**src/rtl/cpu_pkg.sv**
```systemverilog
// Shared types for the ID-stage decode/issue controller: opcode map,
// registered control bundle layout and issue FSM states.
package cpu_pkg;

  localparam int OPC_W = 8;

  localparam logic [OPC_W-1:0] OP_ADD    = 8'h10;
  localparam logic [OPC_W-1:0] OP_ADDI   = 8'h11;
  localparam logic [OPC_W-1:0] OP_SUB    = 8'h12;
  localparam logic [OPC_W-1:0] OP_SUBI   = 8'h13;
  localparam logic [OPC_W-1:0] OP_MULTL  = 8'h14;
  localparam logic [OPC_W-1:0] OP_MULTLI = 8'h15;
  localparam logic [OPC_W-1:0] OP_MULTH  = 8'h16;
  localparam logic [OPC_W-1:0] OP_MULTHI = 8'h17;
  localparam logic [OPC_W-1:0] OP_SHL    = 8'h20;
  localparam logic [OPC_W-1:0] OP_SRAI   = 8'h25;
  localparam logic [OPC_W-1:0] OP_BEQ    = 8'h33;
  localparam logic [OPC_W-1:0] OP_BNE    = 8'h35;
  localparam logic [OPC_W-1:0] OP_BLT    = 8'h37;
  localparam logic [OPC_W-1:0] OP_BGE    = 8'h39;
  localparam logic [OPC_W-1:0] OP_BLTU   = 8'h3B;
  localparam logic [OPC_W-1:0] OP_JMP    = 8'h3D;
  localparam logic [OPC_W-1:0] OP_JMPI   = 8'h3F;
  localparam logic [OPC_W-1:0] OP_LDI    = 8'h81;
  localparam logic [OPC_W-1:0] OP_STI    = 8'h83;
  localparam logic [OPC_W-1:0] OP_LDB    = 8'h85;
  localparam logic [OPC_W-1:0] OP_STB    = 8'h87;

  typedef struct packed {
    logic [OPC_W-1:0] alu_op;
    logic             imm_src;
    logic             rf_we;
    logic             dm_we;
    logic             dm_re;
    logic             mem_src;
    logic             pc_src;
    logic             jmp_src;
    logic             err;
  } ctrl_t;

  typedef enum logic [1:0] {
    RUN  = 2'd0,
    WAIT = 2'd1,
    BR   = 2'd2
  } state_t;

endpackage

```
**src/rtl/cpu_ctrl_decode.sv**
```systemverilog
// Combinational opcode decoder producing the control bundle plus the
// multi-cycle class flags the issue FSM needs.
module cpu_ctrl_decode
  import cpu_pkg::*;
(
  input  logic [OPC_W-1:0] opcode,
  output ctrl_t            ctrl,
  output logic             is_mul,
  output logic             is_ld
);

  always_comb begin
    ctrl        = '0;
    ctrl.alu_op = opcode;
    is_mul      = 1'b0;
    is_ld       = 1'b0;
    case (opcode) inside
      [OP_ADD:OP_MULTHI], [OP_SHL:OP_SRAI]: begin
        ctrl.rf_we   = 1'b1;
        ctrl.imm_src = opcode[0];
        is_mul       = (opcode inside {[OP_MULTL:OP_MULTHI]});
      end
      OP_LDB, OP_LDI: begin
        ctrl.imm_src = 1'b1;
        ctrl.rf_we   = 1'b1;
        ctrl.dm_re   = 1'b1;
        ctrl.mem_src = 1'b1;
        is_ld        = 1'b1;
      end
      OP_STB, OP_STI: begin
        ctrl.imm_src = 1'b1;
        ctrl.dm_we   = 1'b1;
      end
      OP_BEQ, OP_BNE, OP_BLT, OP_BGE, OP_BLTU, OP_JMP: begin
        ctrl.pc_src = 1'b1;
      end
      OP_JMPI: begin
        ctrl.pc_src  = 1'b1;
        ctrl.jmp_src = 1'b1;
      end
      default: ctrl.err = 1'b1;
    endcase
  end

endmodule

```
**src/rtl/cpu_ctrl_issue.sv**
```systemverilog
// ID-stage issue controller: accepts instructions from fetch, registers the
// decoded bundle, and stalls fetch for multi-cycle ops and unresolved branches.
//   state | meaning
//   RUN   | accepting instructions
//   WAIT  | multi-cycle op in EX, counting down occupancy
//   BR    | branch/jump issued, waiting for br_resolve
module cpu_ctrl_issue
  import cpu_pkg::*;
#(
  parameter int INSTR_W    = 32,
  parameter int OP_W       = 8,
  parameter int OP_LSB     = 24,
  parameter int MUL_CYCLES = 3,
  parameter int LD_CYCLES  = 2
) (
  input  logic               clk,
  input  logic               rst,
  input  logic               instr_valid,
  output logic               instr_ready,
  input  logic [INSTR_W-1:0] instr,
  input  logic               flush,
  input  logic               br_resolve,
  input  logic               err_clr,
  output logic               ctrl_valid,
  output logic [OP_W-1:0]    alu_op,
  output logic               alu_imm_src,
  output logic               rf_write_en,
  output logic               datamem_write_en,
  output logic               datamem_read_en,
  output logic               rf_write_mem_src,
  output logic               pc_src,
  output logic               pc_jmp_src,
  output logic               err,
  output logic               err_sticky,
  output logic               ex_busy
);

  localparam int MAX_CYC = (MUL_CYCLES > LD_CYCLES) ? MUL_CYCLES : LD_CYCLES;
  localparam int CNT_W   = $clog2(MAX_CYC + 1);

  state_t           state_q, state_d;
  logic [CNT_W-1:0] cnt_q, cnt_d;
  ctrl_t            dec, bundle_q;
  logic             is_mul, is_ld, accept, valid_q, sticky_q;
  logic [OPC_W-1:0] opcode;
  logic             unused_instr;

  assign opcode       = OPC_W'(instr[OP_LSB +: OP_W]);
  assign unused_instr = ^instr;

  cpu_ctrl_decode u_decode (
    .opcode (opcode),
    .ctrl   (dec),
    .is_mul (is_mul),
    .is_ld  (is_ld)
  );

  assign instr_ready = (state_q == RUN) & ~flush;
  assign accept      = instr_valid & instr_ready;

  always_comb begin
    state_d = state_q;
    cnt_d   = cnt_q;
    if (flush) begin
      state_d = RUN;
      cnt_d   = '0;
    end else begin
      case (state_q)
        RUN: begin
          if (accept) begin
            if (is_mul && (MUL_CYCLES > 1)) begin
              state_d = WAIT;
              cnt_d   = CNT_W'(MUL_CYCLES - 1);
            end else if (is_ld && (LD_CYCLES > 1)) begin
              state_d = WAIT;
              cnt_d   = CNT_W'(LD_CYCLES - 1);
            end else if (dec.pc_src) begin
              state_d = BR;
            end
          end
        end
        WAIT: begin
          if (cnt_q <= CNT_W'(1)) begin
            state_d = RUN;
            cnt_d   = '0;
          end else begin
            cnt_d = cnt_q - CNT_W'(1);
          end
        end
        BR: begin
          if (br_resolve) state_d = RUN;
        end
        default: begin
          state_d = RUN;
          cnt_d   = '0;
        end
      endcase
    end
  end

  always_ff @(posedge clk or posedge rst) begin
    if (rst) begin
      state_q  <= RUN;
      cnt_q    <= '0;
      valid_q  <= 1'b0;
      bundle_q <= '0;
      sticky_q <= 1'b0;
    end else begin
      state_q <= state_d;
      cnt_q   <= cnt_d;
      valid_q <= accept;
      if (accept) bundle_q <= dec;
      // a new error outranks a simultaneous clear
      if (accept && dec.err) sticky_q <= 1'b1;
      else if (err_clr)      sticky_q <= 1'b0;
    end
  end

  assign ctrl_valid       = valid_q;
  assign alu_op           = OP_W'(bundle_q.alu_op);
  assign alu_imm_src      = bundle_q.imm_src;
  assign rf_write_mem_src = bundle_q.mem_src;
  assign pc_jmp_src       = bundle_q.jmp_src;
  assign err              = bundle_q.err;
  assign rf_write_en      = valid_q & bundle_q.rf_we;
  assign datamem_write_en = valid_q & bundle_q.dm_we;
  assign datamem_read_en  = valid_q & bundle_q.dm_re;
  assign pc_src           = valid_q & bundle_q.pc_src;
  assign err_sticky       = sticky_q;
  assign ex_busy          = (state_q == WAIT);

endmodule
```
**config.mk**
```make
export PLATFORM = asap7
export DESIGN_NAME = cpu_ctrl_issue
export DESIGN_NICKNAME = d
export VERILOG_FILES = /design/src/rtl/cpu_pkg.sv /design/src/rtl/cpu_ctrl_decode.sv /design/src/rtl/cpu_ctrl_issue.sv
export SDC_FILE = /design/constraint.sdc
export NUM_CORES = 1
export LEC_CHECK = 0
export BUFFER_PORTS_ARGS = -buffer_cell BUFx3_ASAP7_75t_R
export CORE_ASPECT_RATIO = 0.5
export CORE_MARGIN = 1
export CORE_UTILIZATION = 30
export CORNER = TC
export DETAILED_ROUTE_END_ITERATION = 8
export GPL_ROUTABILITY_DRIVEN = 0
export HOLD_SLACK_MARGIN = 8.0
export MAX_ROUTING_LAYER = M5
export SLEW_MARGIN = 40
export SYNTH_ARGS = -nofsm -noshare
export SYNTH_HDL_FRONTEND = slang
export SYNTH_SLANG_ARGS = --single-unit
```
**constraint.sdc**
```tcl
# times in ps, capacitances in fF
create_clock -name clk -period 570 [get_ports clk]
set_input_delay 114 -clock clk [delete_from_list [all_inputs] [get_ports clk]]
set_output_delay 114 -clock clk [all_outputs]
set_load 1 [all_outputs]
```
==> flow_metrics.tcl, run 1 <==
set metrics [dict create \
    status "finished, final reports clean" \
    cap_violations 0 \
    fillerInstances 289 \
    via_per_inst 5.928 \
    dp_hpwl_um 261.9 \
    drive_above_1_share_pct 32.24 \
    synth-seq-area-share_pct 45.69 \
    yosys_warnings 1 \
    crit_slowest_cell "DFFASRHQNx1" \
    fmax_mhz 2701 \
    clk_path_buf_depth 2 \
    grt_max_degree 22 \
    peakVddDrop_uv 1356 \
    core_um2 55.13 \
    max_stage_delay_ps 85 \
    postCtsSetupBuffers 0 \
    synth_cell_types 25 \
    drtAntennaViolNets 0 \
    startpoint_type "register" \
    cts_root_buffer "BUFx4" \
    setup_violations 0 \
    synth_area_um2 17.42 \
    p_leak_nw 15.72 \
    routed_wl_um 334 \
    ys_seq_elements 21 \
    synthTopCellsByCount "INVx1, DFFASRHQNx1, AO21x1, BUFx2, OA21x2" \
    avgRoutedWirePerCell_um 1.511 \
    synth_top_area_share_pct 45.69 \
    post_cts_resized 0 \
    crit_family "flip-flops" \
    track_usage_pct 6.036 \
    start_util_pct 31.61 \
    min_path_type "register to register" \
    clkSinkCount 21 \
    avgSynthCellArea_um2 0.1272 \
    power.density_nw_per_um2 4236 \
    fin_crit_sh_pct 64.94 \
    dieArea_um2 94.41 \
    worstMarginPinSlew_ps 115.2 \
    pin_count 58 \
    firstDrtPassIters 2 \
    register_area_um2 7.961 \
    drc 0 \
    vias 1310 \
    total_power_w 0.00009321 \
    io_buffers 33 \
    yosys.cell_count.top_type "INVx1" \
    numCtsBuffers 3 \
    final_nets 222 \
    finalSetupTns_ps 0 \
    path_class "register to output port" \
    async_reset_ff_share_pct 100.0 \
    die_y_um 7.389 \
    worst-path-buf-inv 1 \
    cp_data_required_time_ps 456 \
    insertion_delay_ps 52 \
    insertedDiodeCount 0 \
    row_count 19 \
    yosys-top-cells-area "DFFASRHQNx1, INVx1, OA21x2" \
    rsz0062_at_grt "no" \
    syn-instance-count 137 \
    drt_iter0_markers 16 \
    multiInputGateArea_um2 7.159 \
    post-route-min-period_ps 370.2 \
    clk_pin_slew_ps 22 \
    syn2layout_area_growth_pct 26.28 \
    postCtsHoldBufs 0 \
    skew_ps 1.962 \
    grt_pass1_vias 1258 \
    ys_dominant_reg_cell "DFFASRHQNx1" \
    die_w_um 12.78 \
    drv_slew 0 \
    finalHoldViolCount 0 \
    yosysTopAreaCell "DFFASRHQNx1" \
    cts_tree "built" \
    slew_headroom_pct 63.99 \
    cp_data_arrival_time_ps 256 \
    critPathCaptureType "output port" \
    h-tree-depth 1 \
    grt_pass1_wl_um 553 \
    crit_chain "AND3x1 -> BUFx3" \
    overflow 0 \
    worstPathMaxFanout 13 \
]
-- logic make-up after synthesis --
| family | Yosys count | share of synthesized area (%) |
|---|---|---|
| buf+inv | 42 | 12.97 |
| compound gates | 36 | 21.51 |
| flops | 21 | 45.69 |
| simple gates | 37 | 19.58 |
| other cells | 1 | 0.2510 |
-- state kept, by name (all words and copies together), names as in the netlist --
signal,count
bundle_q,4
err,1
alu_imm_src,1
cnt_q,2
ctrl_valid,1
err_sticky,1
alu_op,8
state_q,2
pc_jmp_src,1
-- routing by layer --
metal | routed length [um] | global-route usage, %
M7 | 0 | -
M6 | 0 | -
M5 | 26 | 2.532
M4 | 19 | 1.510
M3 | 144 | 8.549
M2 | 143 | 10.26
-- area by class of cell --
type	count	area share, %
inverter	29	5.898
multi-input combinational	73	32.54
sequential	21	36.18
tap	38	5.036
tie	21	4.175
timing repair buffer	35	14.45
clock buffer	4	1.723
-- power breakdown --
group          internal [W]  total [W]  switching, W
clock network     0.0000113  0.0000244     0.0000131
registers         0.0000383  0.0000410    0.00000267
logic             0.0000146  0.0000278     0.0000132
total             0.0000642  0.0000932     0.0000290
-- through the flow --
step | std cells | instance area, um2 | hold WS [ps] | utilization [%] | setup WS (ps)
6_report | 221 | 22.00 | 56.33 | 39.91 | 199.8
2_1_floorplan | 157 | 18.30 | 54.92 | - | 250.4
3_5_place_dp | 215 | 21.33 | 56.98 | 38.69 | 192.3
4_1_cts | 219 | 21.71 | 56.43 | 39.38 | 195.3
5_1_grt | 221 | 22.00 | 57.42 | 39.91 | 191.2
3_3_place_gp | 215 | 21.33 | 56.35 | 38.69 | 197.7
-- worst paths after layout --
check                                            start  cells after the start                     end  slack [ps]
worst min register to register  err_sticky$_DFFE_PP0P_                      1  err_sticky$_DFFE_PP0P_          56
min in group asynchronous                          rst                      2    ctrl_valid$_DFF_PP0_          71
max in group asynchronous                          rst                      4  state_q[1]$_DFFE_PP0P_         420
worst min-delay path            err_sticky$_DFFE_PP0P_                      1  err_sticky$_DFFE_PP0P_          56
worst max register to register  state_q[1]$_DFFE_PP0P_                      5  pc_jmp_src$_DFFE_PP0P_         253
worst max-delay path            state_q[1]$_DFFE_PP0P_                      2             instr_ready         200
-- layout by cell type (no fill, tap or decap), types with 2 or more instances in the layout --
cell type / instances
BUFx3: 33
OAI21x1: 3
DFFASRHQNx1: 21
INVx1: 28
NOR2x1: 7
AND3x1: 7
BUFx6f: 2
NAND2x1: 6
BUFx4: 3
OA21x2: 11
AO21x1: 12
OR4x1: 2
AND2x2: 4
AO32x1: 2
OR3x1: 5
AOI21x1: 5
TIEHIx1: 21
AND4x1: 2
No activity file was read; power rests on OpenSTA's default activity.
==> run 2, diff against run 1 <==
- ABC_AREA: default -> 1
- clock period: 570 -> 370 ps (I/O delays scaled with it)
==> run 2 against run 1 <==
  * Clock skew increased by 0.18 ps
  * Total power grew 67%
  * Sequential power rose by 53%
  * Combinational power increased by 64%
  * Sequential cell count unchanged
  * Critical path type unchanged
  * Core utilization fell by 2.1 points
  * Clock-buffer cell count unchanged
  * Register-to-register slack lost 130 ps
  * Final area increased by 12%
  * Die area up 11%
==> flow_metrics.tcl, run 2 <==
set metrics [dict create \
    status "finished, final reports clean" \
    drc 0 \
    p_leak_nw 17.38 \
    post-route-min-period_ps 310.0 \
    drive_above_1_share_pct 30.20 \
    dp.cells 238 \
    synth_cell_types 28 \
    syn-instance-count 155 \
    cts_root_buffer "BUFx4" \
    power.density_nw_per_um2 6351 \
    post_cts_resized 0 \
    h-tree-depth 1 \
    avgSynthCellArea_um2 0.1284 \
    place_area_um2 23.79 \
    crit_path_start "state_q[0]$_DFFE_PP0P_" \
    yosys_warnings 1 \
    drv_slew 0 \
    clkSinkCount 21 \
    drt_iter0_markers 23 \
    overflow 0 \
    postCtsHoldBufs 0 \
    crit-reg2reg-launch "state_q[0]$_DFFE_PP0P_" \
    skew_ps 2.147 \
    post-place-ws_ps 108.5 \
    fillerInstances 334 \
    ys_dominant_reg_cell "DFFASRHQNx1" \
    cp_data_required_time_ps 296 \
    dieArea_um2 104.9 \
    grt_pass1_vias 1287 \
    insertion_delay_ps 53 \
    worstMarginPinSlew_ps 71.12 \
    cp_data_arrival_time_ps 236 \
    async_reset_ff_share_pct 100.0 \
    synth_area_um2 19.90 \
    routed_wl_um 342 \
    io_buffers 33 \
    avgRoutedWirePerCell_um 1.402 \
    cap_violations 0 \
    row_count 21 \
    numCtsBuffers 3 \
    clk_pin_slew_ps 24 \
    path_class "register to output port" \
    whs_ps 19.91 \
    drtAntennaViolNets 0 \
    vias 1338 \
    rsz0062_at_grt "no" \
    peakVddDrop_uv 1636 \
    final_nets 241 \
    setup_violations 0 \
    clk_path_buf_depth 2 \
    critPathCaptureType "output port" \
    yosys-top-cells-area "DFFASRHQNx1, NOR2x1, INVx1" \
    firstDrtPassIters 3 \
    dp_hpwl_um 276.1 \
    finalHoldViolCount 0 \
    startpoint_type "register" \
    track_usage_pct 5.522 \
    largest_reg_flops 8 \
    postLayoutCellArea_um2 24.57 \
    die_w_um 13.52 \
    synthTopCellsByCount "INVx1, DFFASRHQNx1, NOR2x1, AO21x1, AND3x1" \
    start_util_pct 30.66 \
    finalWorstSetupSlack_ps 60.01 \
    fin_crit_sh_pct 83.78 \
    layout_commonest_cell "BUFx3" \
    yosysTopAreaCell "DFFASRHQNx1" \
    ys_seq_elements 21 \
    final_cells 244 \
    finalSetupTns_ps 0 \
    synth_top_area_share_pct 40.00 \
    core_um2 64.91 \
    via_per_inst 5.484 \
    postCtsSetupBuffers 0 \
    layout_common_cells "BUFx3, INVx1, DFFASRHQNx1, TIEHIx1, NOR2x1" \
    fmax_mhz 3226 \
    syn2layout_area_growth_pct 23.44 \
    slew_headroom_pct 77.78 \
    grt_pass1_wl_um 571 \
    pin_count 58 \
    die_y_um 7.759 \
    grt_max_degree 22 \
    yosys.cell_count.top_type "INVx1" \
    synth-seq-area-share_pct 40.00 \
    insertedDiodeCount 0 \
    worstPathMaxFanout 16 \
    cts_tree "built" \
    min_path_type "input pin to asynchronous set/reset pin" \
]
[run 2: cell count changes in the layout (fill, tap and decap cells not counted), sizes merged, moves of 4 or more]
cell / change
OR3: -4
NAND2: +4
OAI21: +4
NOR2: +13
OA21: -9
AND3: +5
INV: +5
[run 2: power by group]
| group | internal [W] | total, W | switching (W) |
|---|---|---|---|
| clock | 0.0000260 | 0.0000478 | 0.0000218 |
| sequential | 0.0000586 | 0.0000626 | 0.00000401 |
| combinational | 0.0000213 | 0.0000456 | 0.0000243 |
[run 2: metrics by stage]
step / total power [W] / utilization [%]
floorplan: 0.00009774 / -
global placement: 0.0001091 / 36.66
detailed placement: 0.0001095 / 36.66
CTS: 0.0001573 / 37.44
global route: 0.0001620 / 37.85
finish: 0.0001560 / 37.85
[run 2: cell families (layout without fill, tap and decap cells)]
kind of cell	Yosys count	count (layout)	synth area share [%]
AND/OR/NAND/NOR	57	57	29.60
buffers and inverters	46	73	13.48
AO/OA/AOI/OAI	30	30	16.70
flip-flops	21	21	40.00
other	1	21	0.2198
[run 2: path summary, 6_finish.rpt]
| kind | endpoint | slack, ps | cells after the start |
|---|---|---|---|
| min | alu_op[1]$_DFFE_PP0P_ | 20 | 2 |
| max reg2reg | bundle_q[2]$_DFFE_PP0P_ | 119 | 5 |
| min reg2reg | bundle_q[6]$_DFFE_PP0P_ | 60 | 1 |
| min in group clk | err_sticky$_DFFE_PP0P_ | 39 | 3 |
| max | instr_ready | 60 | 3 |
| max in group asynchronous | cnt_q[1]$_DFFE_PP0P_ | 298 | 3 |
[run 2: metal layers]
| metal | vias to the layer above | global-route usage [%] | wire, um |
|---|---|---|---|
| M4 | 27 | 1.262 | 18 |
| M5 | 0 | 1.855 | 24 |
| M6 | 0 | - | 0 |
| M7 | - | - | 0 |
| M1 | 544 | - | - |
| M2 | 712 | 9.177 | 134 |
| M3 | 55 | 8.439 | 165 |
[run 2: cell type report]
type,instances,area (um2),share of cell area [%]
clock buffers,4,0.5103,2.077
inverters,34,1.589,6.469
multi-input cells,87,9.215,37.51
flip-flops and latches,21,7.961,32.40
well taps,42,1.225,4.985
tie cells,21,0.9185,3.739
repair buffers,35,3.149,12.82
[run 2: worst max-delay path: stages, from the launching register on]
cell         delay (ps)
DFFASRHQNx1          83
NAND2x2              28
NOR2x2               34
BUFx3                32
==> run 3, diff against run 2 <==
- clock period: 370 -> 280 ps (I/O delays scaled with it)
==> run 3 against run 2 <==
  * Cell count increased by 1.6%
  * Combinational power increased by 36%
  * Die area unchanged
  * Clock power increased by 31%
  * First-iteration DRC count unchanged
  * Core utilization increased by 0.61 points
  * Clock skew increased by 0.18 ps
  * Highest routed layer unchanged
  * Worst setup slack got worse by 29 ps
  * Register-to-register slack got worse by 78 ps
  * Global-route usage increased by 0.15 points
  * Largest cell class unchanged
  * Non-clock buffer count increased by 4
  * Sequential power increased by 32%
==> flow_metrics.tcl, run 3 (same netlist as run 2, synthesis figures left out) <==
set metrics [dict create \
    status "finished, final reports clean" \
    fin_crit_sh_pct 88.90 \
    dieArea_um2 104.9 \
    routed_wl_um 352 \
    finalHoldViolCount 0 \
    clkSinkCount 21 \
    post-route-min-period_ps 248.9 \
    overflow 0 \
    die_w_um 13.52 \
    fillerInstances 332 \
    drive_above_1_share_pct 31.55 \
    worstMarginPinSlew_ps 59.49 \
    drt_iter0_markers 23 \
    cts_tree "built" \
    post_cts_resized 0 \
    syn2layout_area_growth_pct 25.42 \
    critPathCaptureType "output port" \
    final_nets 245 \
    grt_pass1_vias 1300 \
    layout_common_cells "BUFx3, INVx1, DFFASRHQNx1, TIEHIx1, NOR2x1" \
    insertedDiodeCount 0 \
    vias 1373 \
    path_class "register to output port" \
    dp_hpwl_um 276.1 \
    pin_count 58 \
    worstPathMaxFanout 3 \
    skew_ps 2.327 \
    min_path_type "input pin to asynchronous set/reset pin" \
    drtAntennaViolNets 0 \
    via_per_inst 5.536 \
    wl_m3_um 169 \
    start_util_pct 30.66 \
    topRoutingLayerUsed "M5" \
    rsz0062_at_grt "no" \
    largest_reg_flops 8 \
    row_count 21 \
    finalSetupTns_ps 0 \
    firstDrtPassIters 3 \
    numCtsBuffers 3 \
    wl_m4_um 19 \
    r2r_cells 6 \
    wl_m2_um 137 \
    power.density_nw_per_um2 8315 \
    die_y_um 7.759 \
    p_leak_nw 17.95 \
    clk_path_buf_depth 2 \
    avgRoutedWirePerCell_um 1.419 \
    cts_root_buffer "BUFx4" \
    cp_data_required_time_ps 224 \
    io_buffers 33 \
    peakVddDrop_uv 2176 \
    cap_violations 0 \
    slew_headroom_pct 81.41 \
    drv_slew 0 \
    layout_commonest_cell "BUFx3" \
    fin_util_pct 38.45 \
    grt_pass1_wl_um 584 \
    h-tree-depth 1 \
    track_usage_pct 5.676 \
    insertion_delay_ps 53 \
    reg2reg_slack_ps 41 \
    setup_violations 0 \
    clk_pin_slew_ps 24 \
    fmax_mhz 4018 \
    core_um2 64.91 \
    cp_data_arrival_time_ps 193 \
    startpoint_type "register" \
    grt_max_degree 22 \
    drc 0 \
]
[run 3: metal layers]
layer	GRT usage, %	vias up
M1	-	552
M2	9.457	739
M3	8.719	53
M4	1.224	29
M5	1.897	0
M6	-	0
M7	-	-
[run 3: path summary, 6_finish.rpt]
check / startpoint / endpoint
setup / recovery: state_q[1]$_DFFE_PP0P_ / ex_busy
hold / removal: rst / alu_op[1]$_DFFE_PP0P_
setup reg to reg: state_q[1]$_DFFE_PP0P_ / alu_op[3]$_DFFE_PP0P_
hold reg to reg: bundle_q[6]$_DFFE_PP0P_ / bundle_q[6]$_DFFE_PP0P_
max in group asynchronous: rst / cnt_q[1]$_DFFE_PP0P_
min in group clk: err_clr / err_sticky$_DFFE_PP0P_
[run 3: cell type report]
cell class              count  area [um2]  area share [%]
well taps                  42       1.225           4.907
multi-input cells          87       9.215           36.92
inverters                  34       1.589           6.367
flip-flops and latches     21       7.961           31.89
clock buffers               4      0.5103           2.044
tie cells                  21      0.9185           3.680
repair buffers             39       3.543           14.19
[run 3: per-stage QoR]
step / cell area, um2 / cells / total power, W / hold slack, ps / setup slack, ps
3_3_place_gp: 23.79 / 238 / 0.0001441 / 61.27 / 33.43
2_1_floorplan: 20.78 / 175 / 0.0001292 / 58.45 / 52.63
5_1_grt: 24.96 / 248 / 0.0002158 / 20.17 / 26.65
6_report: 24.96 / 248 / 0.0002075 / 18.97 / 31.09
3_5_place_dp: 23.79 / 238 / 0.0001447 / 61.08 / 33.00
4_1_cts: 24.63 / 245 / 0.0002093 / 20.44 / 31.50
[run 3: worst max-delay path, stage by stage, from the launching register on]
cell and delay (ps):
DFFASRHQNx1 74, INVx2 27, NOR2x2 18, BUFx3 21
[run 3: where the power goes]
group | internal, W | total (W) | leakage (nW) | switching, W
clock | 0.0000344 | 0.0000628 | 0.665 | 0.0000284
sequential | 0.0000774 | 0.0000827 | 3.47 | 0.00000529
combinational | 0.0000294 | 0.0000620 | 13.8 | 0.0000326
[run 3: repair_timing]
item                                    4_1_cts  5_1_grt
endpoints found under the setup margin        1        0
endpoints found under the hold margin         0        3
hold buffers                                  0        1
setup buffers                                 3        0
